[config.mk]
export PLATFORM = ihp-sg13g2
export DESIGN_NAME = ram_sp_arbiter
export DESIGN_NICKNAME = d
export VERILOG_FILES = /design/src/rtl/ram_sp_arbiter.sv
export SDC_FILE = /design/constraint.sdc
export NUM_CORES = 1
export LEC_CHECK = 0
export ABC_AREA = 0
export CAP_MARGIN = 20
export CORE_MARGIN = 35
export CORE_UTILIZATION = 56
export CTS_CLUSTER_DIAMETER = 150
export DETAILED_ROUTE_END_ITERATION = 16
export DONT_BUFFER_PORTS = 1
export GPL_TIMING_DRIVEN = 1
export PLACE_DENSITY = 0.71
export SLEW_MARGIN = 20
export SYNTH_ARGS = -nofsm -noshare
export SYNTH_HDL_FRONTEND = slang
export SYNTH_SLANG_ARGS = --single-unit
[constraint.sdc]
create_clock -name clk -period 2.74 [get_ports clk]
set_clock_uncertainty 0.15 [all_clocks]
set_input_delay 0.548 -clock clk [delete_from_list [all_inputs] [get_ports clk]]
set_output_delay 0.548 -clock clk [all_outputs]
set_load 0.005 [all_outputs]
[src/rtl/ram_sp_arbiter.sv]
// Two-master arbiter and sequencer for the single-port data RAM (M0 = fetch, M1 = load/store).
// One transaction runs at a time over four cycles; every RAM pin is driven from a flop.
module ram_sp_arbiter #(
    parameter int ADDR_W   = 6,
    parameter int DATA_W   = 16,
    parameter int ARB_MODE = 0
) (
    input  logic              clk,
    input  logic              rst,
    input  logic              m0_req,
    input  logic              m0_we,
    input  logic [ADDR_W-1:0] m0_addr,
    input  logic [DATA_W-1:0] m0_wdata,
    output logic              m0_gnt,
    output logic              m0_done,
    output logic [DATA_W-1:0] m0_rdata,
    input  logic              m1_req,
    input  logic              m1_we,
    input  logic [ADDR_W-1:0] m1_addr,
    input  logic [DATA_W-1:0] m1_wdata,
    output logic              m1_gnt,
    output logic              m1_done,
    output logic [DATA_W-1:0] m1_rdata,
    output logic [ADDR_W-1:0] ram_add,
    output logic [DATA_W-1:0] ram_data_in,
    output logic              ram_r_w,
    output logic              ram_enable,
    output logic              ram_ce,
    input  logic [DATA_W-1:0] ram_data_out
);

    typedef enum logic [1:0] {IDLE, ACCESS, CAPTURE, DONE} state_t;

    state_t state;
    state_t next_state;
    logic   last_grant;
    logic   owner;
    logic   any_req;
    logic   pick_m1;

    assign any_req = m0_req | m1_req;
    assign ram_ce  = ram_enable;

    // Winner selection; only consulted in IDLE when at least one request is up.
    // last_grant = 1 means M1 was served last, so M0 wins the next tie.
    always_comb begin
        pick_m1 = 1'b0;
        if (ARB_MODE == 1)
            pick_m1 = !m0_req;
        else
            pick_m1 = m1_req && (!m0_req || !last_grant);
    end

    always_ff @(posedge clk or posedge rst) begin
        if (rst)
            state <= IDLE;
        else
            state <= next_state;
    end

    always_comb begin
        next_state = state;
        case (state)
            IDLE:    if (any_req) next_state = ACCESS;
            ACCESS:  next_state = CAPTURE;
            CAPTURE: next_state = DONE;
            DONE:    next_state = IDLE;
            default: next_state = IDLE;
        endcase
    end

    // The RAM pins double as the latched transaction: they are loaded once at the
    // grant edge and ignore the masters' inputs until the transaction retires.
    always_ff @(posedge clk or posedge rst) begin
        if (rst) begin
            m0_gnt      <= 1'b0;
            m1_gnt      <= 1'b0;
            m0_done     <= 1'b0;
            m1_done     <= 1'b0;
            m0_rdata    <= '0;
            m1_rdata    <= '0;
            ram_add     <= '0;
            ram_data_in <= '0;
            ram_r_w     <= 1'b0;
            ram_enable  <= 1'b0;
            owner       <= 1'b0;
            last_grant  <= 1'b1;
        end else begin
            case (state)
                IDLE: begin
                    if (any_req) begin
                        owner       <= pick_m1;
                        m0_gnt      <= !pick_m1;
                        m1_gnt      <= pick_m1;
                        ram_r_w     <= pick_m1 ? m1_we    : m0_we;
                        ram_add     <= pick_m1 ? m1_addr  : m0_addr;
                        ram_data_in <= pick_m1 ? m1_wdata : m0_wdata;
                        ram_enable  <= 1'b1;
                    end else begin
                        ram_r_w     <= 1'b0;
                        ram_add     <= '0;
                        ram_data_in <= '0;
                        ram_enable  <= 1'b0;
                    end
                end
                ACCESS: begin
                    ram_enable <= 1'b0;
                end
                CAPTURE: begin
                    if (owner) begin
                        m1_done <= 1'b1;
                        if (!ram_r_w) m1_rdata <= ram_data_out;
                    end else begin
                        m0_done <= 1'b1;
                        if (!ram_r_w) m0_rdata <= ram_data_out;
                    end
                end
                DONE: begin
                    m0_done     <= 1'b0;
                    m1_done     <= 1'b0;
                    m0_gnt      <= 1'b0;
                    m1_gnt      <= 1'b0;
                    last_grant  <= owner;
                    ram_r_w     <= 1'b0;
                    ram_add     <= '0;
                    ram_data_in <= '0;
                end
                default: ;
            endcase
        end
    end

endmodule

# Word-level counts from Yosys, hierarchy flattened
# Index checks and enable logic that the tools add are counted.
dict set report word_totals {
  reg_bits 64
  elab_cells 58
  input_bits 66
}
dict set report op_classes {
  bitwise_logic 3
  reduce_logical 15
  muxes 21
  n_eq_ne 6
}
# cell n
set op_table {}
lappend op_table {{$mux 16} 2}
lappend op_table {{$pmux 16 s2} 1}
lappend op_table {{$mux 6} 2}
lappend op_table {{$pmux 1 s2} 6}
lappend op_table {{$pmux 6 s2} 1}
lappend op_table {{$pmux 2 s4} 1}
lappend op_table {{$reduce_and 2->1} 4}
lappend op_table {{$mux 1} 7}
lappend op_table {{$ne 2x2->1 const B} 3}
lappend op_table {{$reduce_and 3->1} 2}
lappend op_table {{$reduce_bool 2->1} 3}
lappend op_table {{$eq 2x2->1 const B} 2}
lappend op_table {{$logic_not 1->1} 3}
lappend op_table {{$eq 2x1->1 const B} 1}
lappend op_table {{$logic_not 2->1} 1}
lappend op_table {{$mux 2} 1}
lappend op_table {{$not 1->1} 2}
lappend op_table {{$logic_and 1x1->1} 1}
lappend op_table {{$logic_or 1x1->1} 1}
lappend op_table {{$or 1x1->1} 1}

# Longest topological paths before layout
# Gate-level depths: netlist of the first run.
dict set report logic_depth {
  depth_word 6
  mapped_depth 5
  mapped_depth_nobuf 3
}

# Worst setup path after synthesis of the first run
# No wires, ideal clock.
dict set report synth_path {
  kind {input to register}
  from {in m1_req}
  to {reg ram_data_in[12]}
  arrival_ns 1.096
  setup_ns 0.122
  path_stages 5
  slack_ns 1.372
  required_ns 2.468
  path_cell_list {nor2b_1 buf_1 buf_1 nand4_1 nand3_1}
}
dict set report synth_between {
  elab_chain_len 4
  word_cells_on_any_way 5
}
# item line
set synth_rtl {}
lappend synth_rtl {{start: declaration} 17} ;# input logic m1_req,
lappend synth_rtl {{$logic_and 1x1->1} 51} ;# pick_m1 = m1_req && (!m0_req || !last_grant);
lappend synth_rtl {{$mux 16} 97} ;# ram_data_in <= pick_m1 ? m1_wdata : m0_wdata;
lappend synth_rtl {{$mux 16 (*)} 91} ;# if (any_req) begin
lappend synth_rtl {{$pmux 16 s2 (*)} 89} ;# case (state)
lappend synth_rtl {{end signal: assignment} 97}
lappend synth_rtl {{end: declaration} 25} ;# output logic [DATA_W-1:0] ram_data_in,
# Mark *: on every way between the ends. The rest lies on a longest branch, timed or not.
# A chain may end at the register's enable or synchronous reset.

# Final worst setup path of the first run
dict set report layout_path {
  from {reg state[1]}
  to {reg m0_rdata[5]}
}
dict set report layout_between {
  elab_chain_len 2
}
# item line
set layout_rtl {}
lappend layout_rtl {{start: declaration} 34} ;# state_t state;
lappend layout_rtl {{start signal: assignment} 58} ;# state <= next_state;
lappend layout_rtl {{$eq 2x2->1} 89}
lappend layout_rtl {{$reduce_and 3->1 (no source line)} n/a}
lappend layout_rtl {{end signal: assignment} 115} ;# if (!ram_r_w) m0_rdata <= ram_data_out;
lappend layout_rtl {{end: declaration} 16} ;# output logic [DATA_W-1:0] m0_rdata,
# Every way passes these cells.

==> results.txt, run 1 <==
Clock Sink Count = 64
Finished Core Util = 64.6%
Critical-path top delay cell = nor4_2
R2R Setup Slk = 1070 ps
Final setup vio count = 0
Arr. time, crit path = 1740 ps
Setup crit start kind = flip-flop
Largest net degree at the start of global routing = 17
Leakage power = 226 nW
Max clock buf depth = 2
Total CTS buffers = 17
R2r endpoint = m0_rdata[5]
Synth Flop Type = dfrbpq_1
Wire per inst = 44.8 µm
Post_cts resized = 0
Max VDD drop = 0.00734 V
Routed wire length = 12,500 µm
FMAX = 0.598 GHz
CTS root buf = buf_4
CTS tree = done
CP dominant cell by count = buf_1
Crit path from = state[1]
RSZ-0062 raised after global routing = false
PwrDens = 623 nW/µm²
Rows = 24
DRC viols = 0
CP max FO = 8
Number of hold buffers added after cts = 0
Die ar. = 27,400 µm²
Proportion of layout cells with a drive suffix above 1 = 7.17%
First-pass GRT wire length = 17,000 µm
Filler instances = 425
PortBufs = 0
Vias per std cell = 6.92
Final hold violations = 0
Synth-to-Final Area Change = 9.47%
Die Height = 166 µm
H-tree levels = 4
Worst setup EP type = flip-flop
Synth Net Count = 310
Initial antenna violation count = 0
Worst-margin pin slew = 458 ps
CP required = 2800 ps
Crit path time final = 1670 ps
Max-fanout violation count = 1
Multi-input gate area = 1750 µm²
Syn avg cell area = 21.0 µm²
Critical path type = flip-flop to flip-flop
CP endpoint = m0_rdata[5]
Unique masters post-synth = 22
Vias = 1,932
YS warnings = 1
Setup repair bufs after CTS = 0
Remaining global-route overflow = 0
Worst path cell trace = buf_1 -> inv_4 -> nor4_2 -> buf_1 -> mux2_1
Slew margin rel. = 81.7%
Reg area = 3140 µm²
DRT iter0 DRCs = 69
Total power = 3.49 mW
Diodes inserted = 0
CORE AREA = 8670 µm²
Worst-case reg-to-reg path depth = 5
Max cap viols = 0
Tot GR Track Use = 6.16%
Failing checks = max-fanout violations
Hold depth = 2
Fin. max-slew vios = 0
Outcome = finished with violations
Initial Util = 59.0%
Sequential area share after synthesis = 61.3%
Tap cells = 0
Mapped Area = 5120 µm²
Die extent in x = 166 µm
Crit-path max cell delay = 400 ps
Worst-Skew Late Latency = 330 ps
Vias in the first global route = 1,986
Final period util = 61.0%
GPL Wtd Cong = 0.579
Post-DP HPWL = 10,600 µm
Post-route antenna net violation count = 0
#FFs+latches synth = 64
Hold/Removal Path Class = flip-flop to flip-flop
Setup TNS = 0 ps
Clock transition at path regs = 30 ps
DRT Pass-1 Iters = 4
I/O pin cnt = 127
Final #Nets = 347
Gate count of the mapped netlist = 244
R2r startpoint = state[1]
## sequential cells by signal, indices dropped and copies added (netlist names), 2 cells and up
name,count
m1_rdata,16
ram_add,6
ram_data_in,16
m0_rdata,16
state,2
## metal layers
metal	global-route usage [%]	wire length (µm)	vias to the layer above	part of all wire, %
Metal1	-	-	1022	-
Metal3	11.1	6340	16	51
Metal2	13.8	6110	894	49
Metal5	0	0	-	0
Metal4	0	38	0	0.30
## per-stage QoR
step	worst slack [ps]	cell area (µm²)	hold slack, ps	std cells
detailed placement	1040	5210	169	262
global route	948	5600	165	279
finish	1070	5600	173	279
floorplan	713	5120	119	244
global placement	1080	5210	139	262
CTS	1060	5600	172	279
## power breakdown
group          internal [mW]  switching, mW  total (mW)
Clock                  0.439          0.243       0.682
Sequential              1.84          0.247        2.09
Combinational          0.346          0.376       0.722
## how the worst min path moves through the flow
| stage | startpoint | endpoint | slack (ps) |
|---|---|---|---|
| 2_1_floorplan | m1_done | m1_done | 120 |
| 3_3_place_gp | last_grant | last_grant | 140 |
| 3_5_place_dp | last_grant | last_grant | 170 |
| 4_1_cts | last_grant | last_grant | 170 |
| 5_1_grt | ram_data_out[13] | m1_rdata[13] | 160 |
| 6_report | ram_data_in[10] | ram_data_in[10] | 170 |
## worst max-delay path: cells and delay by family, from the launching register on
| family | cells | cell delay (ps) |
|---|---|---|
| buffers and inverters | 3 | 550 |
| muxes | 1 | 220 |
| and+or+nand+nor | 1 | 400 |
| DFF | 1 | 230 |
## cell usage in the layout, fill, tap and decap left out
cell,count
dfrbpq_1,64
inv_4,1
nor2_1,2
nor2b_1,3
a21oi_1,4
nand3_1,25
buf_2,1
nor3_1,1
nand2b_1,3
buf_1,40
nor4_2,1
a22oi_1,2
and2_1,1
xor2_1,1
inv_1,2
nand3b_1,2
nand4_1,46
buf_8,16
a21o_1,1
mux2_1,32
nand2_1,26
o21ai_1,4
buf_4,1
## cells by family after synthesis
logic type                Yosys count  share of synthesized area [%]
buffers and inverters              26                           4.47
and+or+nand+nor                   110                           20.5
xor gates and xnor gates            1                          0.284
muxes                              32                           11.3
AOI/OAI and AO/OA                  11                           2.09
DFF                                64                           61.3
## area by class of cell
class / instances / area share, %
multi-input cells: 154 / 31.3
inverters: 3 / 0.389
repair buffers: 41 / 5.34
flip-flops and latches: 64 / 56.0
clock buffers: 17 / 7.00
## cells in the mapped netlist (2+ instances only)
master    count  area (µm²)
dfrbpq_1     64        3140
nor2_1        2        14.5
nand3_1      25         227
buf_1        17         123
inv_1         2        10.9
nand2b_1      3        27.2
nor2b_1       3        27.2
buf_8         2        47.2
mux2_1       32         581
a22oi_1       2        21.7
a21oi_1       4        36.3
nand3b_1      2        25.4
o21ai_1       4        36.3
nand2_1      26         189
nand4_1      46         501
buf_2         4        36.3
Note: power is estimated with default switching activity, not from simulation.
==> inputs of run 2 (changes only) <==
--- a/config.mk
+++ b/config.mk
@@ -5,7 +5,7 @@
 export SDC_FILE = /design/constraint.sdc
 export NUM_CORES = 1
 export LEC_CHECK = 0
-export ABC_AREA = 0
+export ABC_AREA = 1
 export CAP_MARGIN = 20
 export CORE_MARGIN = 35
 export CORE_UTILIZATION = 56
==> constraint.sdc (replaced) <==
create_clock -name clk -period 1.7 [get_ports clk]
set_clock_uncertainty 0.15 [all_clocks]
set_input_delay 0.34 -clock clk [delete_from_list [all_inputs] [get_ports clk]]
set_output_delay 0.34 -clock clk [all_outputs]
set_load 0.005 [all_outputs]
==> run 2 against run 1 <==
  * The run still ends with max-fanout violations unresolved
  * Via count rose by 23%
  * Register-to-register slack got worse by 940 ps
  * Die area about the same
  * Sequential cell count did not move
  * Worst setup slack lost 940 ps
  * First-iteration DRC count rose to 3.6 times the previous value
  * Global-route usage increased by 0.43 points
  * Cell area rose by 13%
  * Clock power increased by 60%
==> results.txt, run 2 <==
Filler instances = 348
Total CTS buffers = 17
CTS root buf = buf_4
Outcome = finished with violations
Arr. time, crit path = 1630 ps
Clock transition at path regs = 30 ps
Max VDD drop = 0.0136 V
CP max FO = 8
Setup crit start kind = flip-flop
Wire per inst = 36.0 µm
YS warnings = 1
Vias in the first global route = 2,326
Tap cells = 0
Placed Cells = 307
Most common cell after layout, fill and taps aside = dfrbpq_1
Slew margin rel. = 91.0%
CORE AREA = 8620 µm²
DRT Pass-1 Iters = 4
Final setup vio count = 0
Top area cells in the synthesized netlist = dfrbpq_1, nand2_1, nand3_1
Worst setup EP type = flip-flop
Diodes inserted = 0
CP required = 1750 ps
Post-route antenna net violation count = 0
Clock Sink Count = 64
Most frequent cells in the layout = dfrbpq_1, nand2_1, dlygate4sd3_1
Synth Flop Type = dfrbpq_1
PortBufs = 0
Sequential area share after synthesis = 61.4%
DRT iter0 DRCs = 245
Unique masters post-synth = 17
CTS tree = done
Yosys top cell by area = dfrbpq_1
GPL Wtd Cong = 0.558
PwrDens = 887 nW/µm²
FMAX = 0.636 GHz
Proportion of layout cells with a drive suffix above 1 = 8.60%
Final non-filler cell total = 372
Top cells by count, synth = dfrbpq_1, nand2_1, nand3_1
Gate count of the mapped netlist = 293
Top Registers = m0_rdata: 16 flops, m1_rdata: 16 flops, ram_data_in: 16 flops
Largest net degree at the start of global routing = 28
Syn avg cell area = 17.4 µm²
Count leader, synth = dfrbpq_1
Vias per std cell = 6.40
Max-fanout violation count = 1
Die extent in x = 166 µm
Final #Nets = 440
Max clock buf depth = 2
Synth-to-Final Area Change = 23.6%
Remaining global-route overflow = 0
Final hold violations = 0
Die Height = 166 µm
Finished Core Util = 73.3%
First-pass GRT wire length = 19,000 µm
DRC viols = 0
Synth Net Count = 359
Tot GR Track Use = 6.58%
H-tree levels = 4
Fin. max-slew vios = 0
Worst-Skew Late Latency = 320 ps
Setup TNS = 0 ps
I/O pin cnt = 127
Mapped Area = 5110 µm²
Leakage power = 200 nW
Die ar. = 27,400 µm²
Worst hold margin = 5.40 ps
Hold/Removal Path Class = input pin to flip-flop
Final period util = 92.5%
Routed wire length = 13,400 µm
#FFs+latches synth = 64
Max cap viols = 0
Initial Util = 59.3%
Critical path type = flip-flop to flip-flop
Vias = 2,379
Initial antenna violation count = 0
Share of the synthesized area in the top cell type = 61.4%
Total power = 5.60 mW
Crit path time final = 1570 ps
Worst-margin pin slew = 225 ps
Failing checks = max-fanout violations
Post-DP HPWL = 10,400 µm
RSZ-0062 raised after global routing = false
Rows = 24
run 2: cell types whose count changed in the layout (fill, tap and decap cells not counted), sizes merged, moves of 2 or more:
| cell | delta |
|---|---|
| nand2b | -2 |
| a21oi | -2 |
| o21ai | +33 |
| a22oi | -2 |
| mux2 | -32 |
| nor2b | -3 |
| nand3 | +22 |
| inv | +22 |
| buf | -6 |
| nand2 | +38 |
| dlygate4sd3 | +48 |
| nor2 | +6 |
| nand4 | -23 |
| nand3b | -2 |
run 2: worst max-delay path, stage by stage, from the launching register on:
cell           delay (ps)
dfrbpq_1              220
nand2_1               100
inv_2                  60
nor2_2                150
buf_2                 150
buf_1                 130
nand2_1                80
nand3_1                50
dlygate4sd3_1         360
run 2: where the power goes:
group          internal, mW  switching [mW]
combinational         0.529           0.661
clock                 0.706           0.385
sequential             2.96           0.367
run 2: metal layers:
layer / GRT usage (%) / wire, µm / vias to the layer above
Metal1: - / - / 1198
Metal2: 16.9 / 7250 / 1113
Metal3: 10.2 / 5890 / 68
Metal4: 0 / 262 / 0
Metal5: 0 / 0 / -
run 2: kinds of logic (layout without fill, tap and decap cells):
family / count (synthesis) / after routing / share of synthesized area (%)
AO/OA/AOI/OAI: 40 / 40 / 7.17
buffers and inverters: 46 / 125 / 7.32
flip-flops: 64 / 64 / 61.4
AND/OR/NAND/NOR: 143 / 143 / 24.1
run 2: layout make-up:
cell class,count,area (µm²),share of cell area [%]
clock buffer,17,392,6.21
sequential,64,3140,49.6
timing repair buffer,83,1050,16.6
inverter,25,142,2.24
multi-input combinational,183,1600,25.3
run 2: per-stage QoR:
stage          cell area (µm²)  worst slack, ps
2_1_floorplan             5110              448
3_3_place_gp              5130              435
3_5_place_dp              5130              362
4_1_cts                   6290             75.4
5_1_grt                   6320             32.8
6_report                  6320              128
run 2: path summary, 6_finish.rpt:
kind | from | endpoint | slack, ps | cells past startpoint
setup reg to reg | state[1] | ram_data_in[1] | 130 | 8
hold / removal | m1_req | m1_gnt | 5 | 2
setup / recovery | state[1] | ram_data_in[1] | 130 | 8
min in group asynchronous | rst | last_grant | 70 | 1
hold reg to reg | last_grant | last_grant | 140 | 2
max in group asynchronous | rst | m1_rdata[7] | 890 | 3
run 2: timing repair:
item | CTS | global route
gates resized for setup | 0 | 3
hold buffers | 47 | 1
setup buffers | 0 | 0
endpoints found under the setup margin | 0 | 7
endpoints found under the hold margin | 45 | 1
==> inputs of run 3 (changes only) <==
--- a/config.mk
+++ b/config.mk
@@ -13,6 +13,7 @@
 export DETAILED_ROUTE_END_ITERATION = 16
 export DONT_BUFFER_PORTS = 1
 export GPL_TIMING_DRIVEN = 1
+export HOLD_SLACK_MARGIN = 0.15
 export PLACE_DENSITY = 0.71
 export SLEW_MARGIN = 20
 export SYNTH_ARGS = -nofsm -noshare
==> run 3 against run 2 <==
  * The flow still finishes with violations (max-fanout violations)
  * Global-route usage is 0.37 points higher
  * Cell count grew 8.1%
  * Clock power barely moved
  * Clock-buffer cell count did not move
  * Sequential share of layout area fell by 3.4 points
==> results.txt, run 3 (same netlist as run 2, synthesis figures left out) <==
CTS root buf = buf_4
Hold/Removal Path Class = flip-flop to flip-flop
Clock Sink Count = 64
Max clock buf depth = 2
Most frequent cells in the layout = dlygate4sd3_1, dfrbpq_1, nand2_1
Die ar. = 27,400 µm²
Max-fanout violation count = 1
Clk pwr share = 18.5%
R2R Setup Slk = 60 ps
Rows = 24
Metal3 Routed Length = 6110 µm
GPL Wtd Cong = 0.558
Critical path type = input pin to flip-flop
Routed wire length = 14,100 µm
Leakage power = 182 nW
Synth-to-Final Area Change = 32.7%
Worst-margin pin slew = 228 ps
H-tree levels = 4
Hold depth = 2
R2r startpoint = state[1]
Post-DP HPWL = 10,400 µm
Max cap viols = 0
I/O pin cnt = 127
Post-route antenna net violation count = 0
Slew margin rel. = 90.9%
Tap cells = 0
Remaining global-route overflow = 0
DRC viols = 0
Initial Util = 59.3%
Failing checks = max-fanout violations
DRT iter0 DRCs = 207
Combinational power share = 24.8%
Multi-input gate area = 1600 µm²
CP dominant cell by count = dlygate4sd3_1
Worst-Skew Late Latency = 320 ps
Most common cell after layout, fill and taps aside = dlygate4sd3_1
Setup TNS = 0 ps
Initial antenna violation count = 0
Clock transition at path regs = 30 ps
Net Switching = 1.47 mW
Crit-path max cell delay = 410 ps
Setup crit start kind = input pin
Top Registers = m0_rdata: 16 flops, m1_rdata: 16 flops, ram_data_in: 16 flops
Area after DPL = 5130 µm²
Tot GR Track Use = 6.96%
Outcome = finished with violations
RSZ-0062 raised after global routing = true
Vias per std cell = 6.34
First-pass GRT wire length = 20,300 µm
Post-Place Worst Slack = 362 ps
PortBufs = 0
Final setup vio count = 0
Vias = 2,550
Sw frac = 24.9%
CP max FO = 24
Critical-path top delay cell = dlygate4sd3_1
HP Start = m0_rdata[11]
Vias in the first global route = 2,480
Worst-case reg-to-reg path depth = 7
R2r endpoint = ram_add[3]
Metal4 wire len = 495 µm
Die extent in x = 166 µm
Wire per inst = 35.1 µm
Int Pwr = 4.41 mW
PwrDens = 867 nW/µm²
Reg area = 3140 µm²
Metal2 Wirelength = 7500 µm
CTS tree = done
Final setup margin = 56.4 ps
Die Height = 166 µm
Worst setup EP type = flip-flop
Proportion of layout cells with a drive suffix above 1 = 8.46%
Total CTS buffers = 17
DRT Pass-1 Iters = 4
Final period util = 96.7%
CORE AREA = 8620 µm²
FMAX = 0.608 GHz
Placed Cells = 307
Final non-filler cell total = 402
CP required = 1760 ps
Design Area, Final = 6780 µm²
Crit path time final = 1640 ps
Fin. max-slew vios = 0
Diodes inserted = 0
Max VDD drop = 0.0133 V
Total power = 5.88 mW
Worst path cell trace = dlygate4sd3_1 -> nand3_1 -> dlygate4sd3_1 -> o21ai_1 -> dlygate4sd3_1
Hold Path End = m0_rdata[11]
Flop pwr share = 56.7%
Filler instances = 307
Final hold violations = 0
Largest net degree at the start of global routing = 25
Arr. time, crit path = 1700 ps
Final #Nets = 470
[run 3: critical path: cells and delay by family]
| kind | cells | cell delay (ps) |
|---|---|---|
| AO/OA/AOI/OAI | 1 | 40 |
| AND/OR/NAND/NOR | 1 | 110 |
| buffers and inverters | 3 | 1200 |
[run 3: repair_timing]
action,in CTS,in global routing
endpoints found under the hold margin,63,1
setup buffers,0,3
endpoints found under the setup margin,0,12
resized for setup,0,5
hold buffers,74,1
[run 3: how the worst max path moves through the flow]
stage / end / cells past startpoint / from
2_1_floorplan: last_grant / 1 / rst
3_3_place_gp: ram_r_w / 6 / m1_req
3_5_place_dp: ram_data_in[15] / 6 / m1_req
4_1_cts: ram_add[3] / 7 / state[1]
5_1_grt: ram_add[4] / 7 / last_grant
6_report: m1_gnt / 5 / m1_req
[run 3: layout make-up]
class,count,area share (%)
multi-input combinational,183,23.6
sequential,64,46.3
inverter,25,2.09
timing repair buffer,113,22.3
clock buffer,17,5.78
[run 3: per-stage QoR]
step | hold WS, ps | utilization (%)
floorplan | 118 | -
global placement | 135 | 59.6
detailed placement | 140 | 59.6
CTS | 160 | 78.1
global route | 179 | 78.7
finish | 159 | 78.7
[run 3: power groups by stage]
| stage | clock network (mW) | logic [mW] | registers, mW |
|---|---|---|---|
| final | 1.09 | 1.46 | 3.33 |
| after detailed placement | 0 | 0.946 | 3.39 |
| after global placement | 0 | 0.918 | 3.38 |
| after CTS | 1.11 | 1.37 | 3.37 |
| after floorplan | 0 | 0.804 | 3.16 |
| after global routing | 1.17 | 1.60 | 3.42 |
[run 3: layer usage]
metal | vias up | part of all wire [%] | global-route usage, %
Metal1 | 1260 | - | -
Metal2 | 1188 | 53 | 18.0
Metal3 | 100 | 43 | 10.6
Metal4 | 2 | 3.5 | 0
Metal5 | - | 0.014 | 0
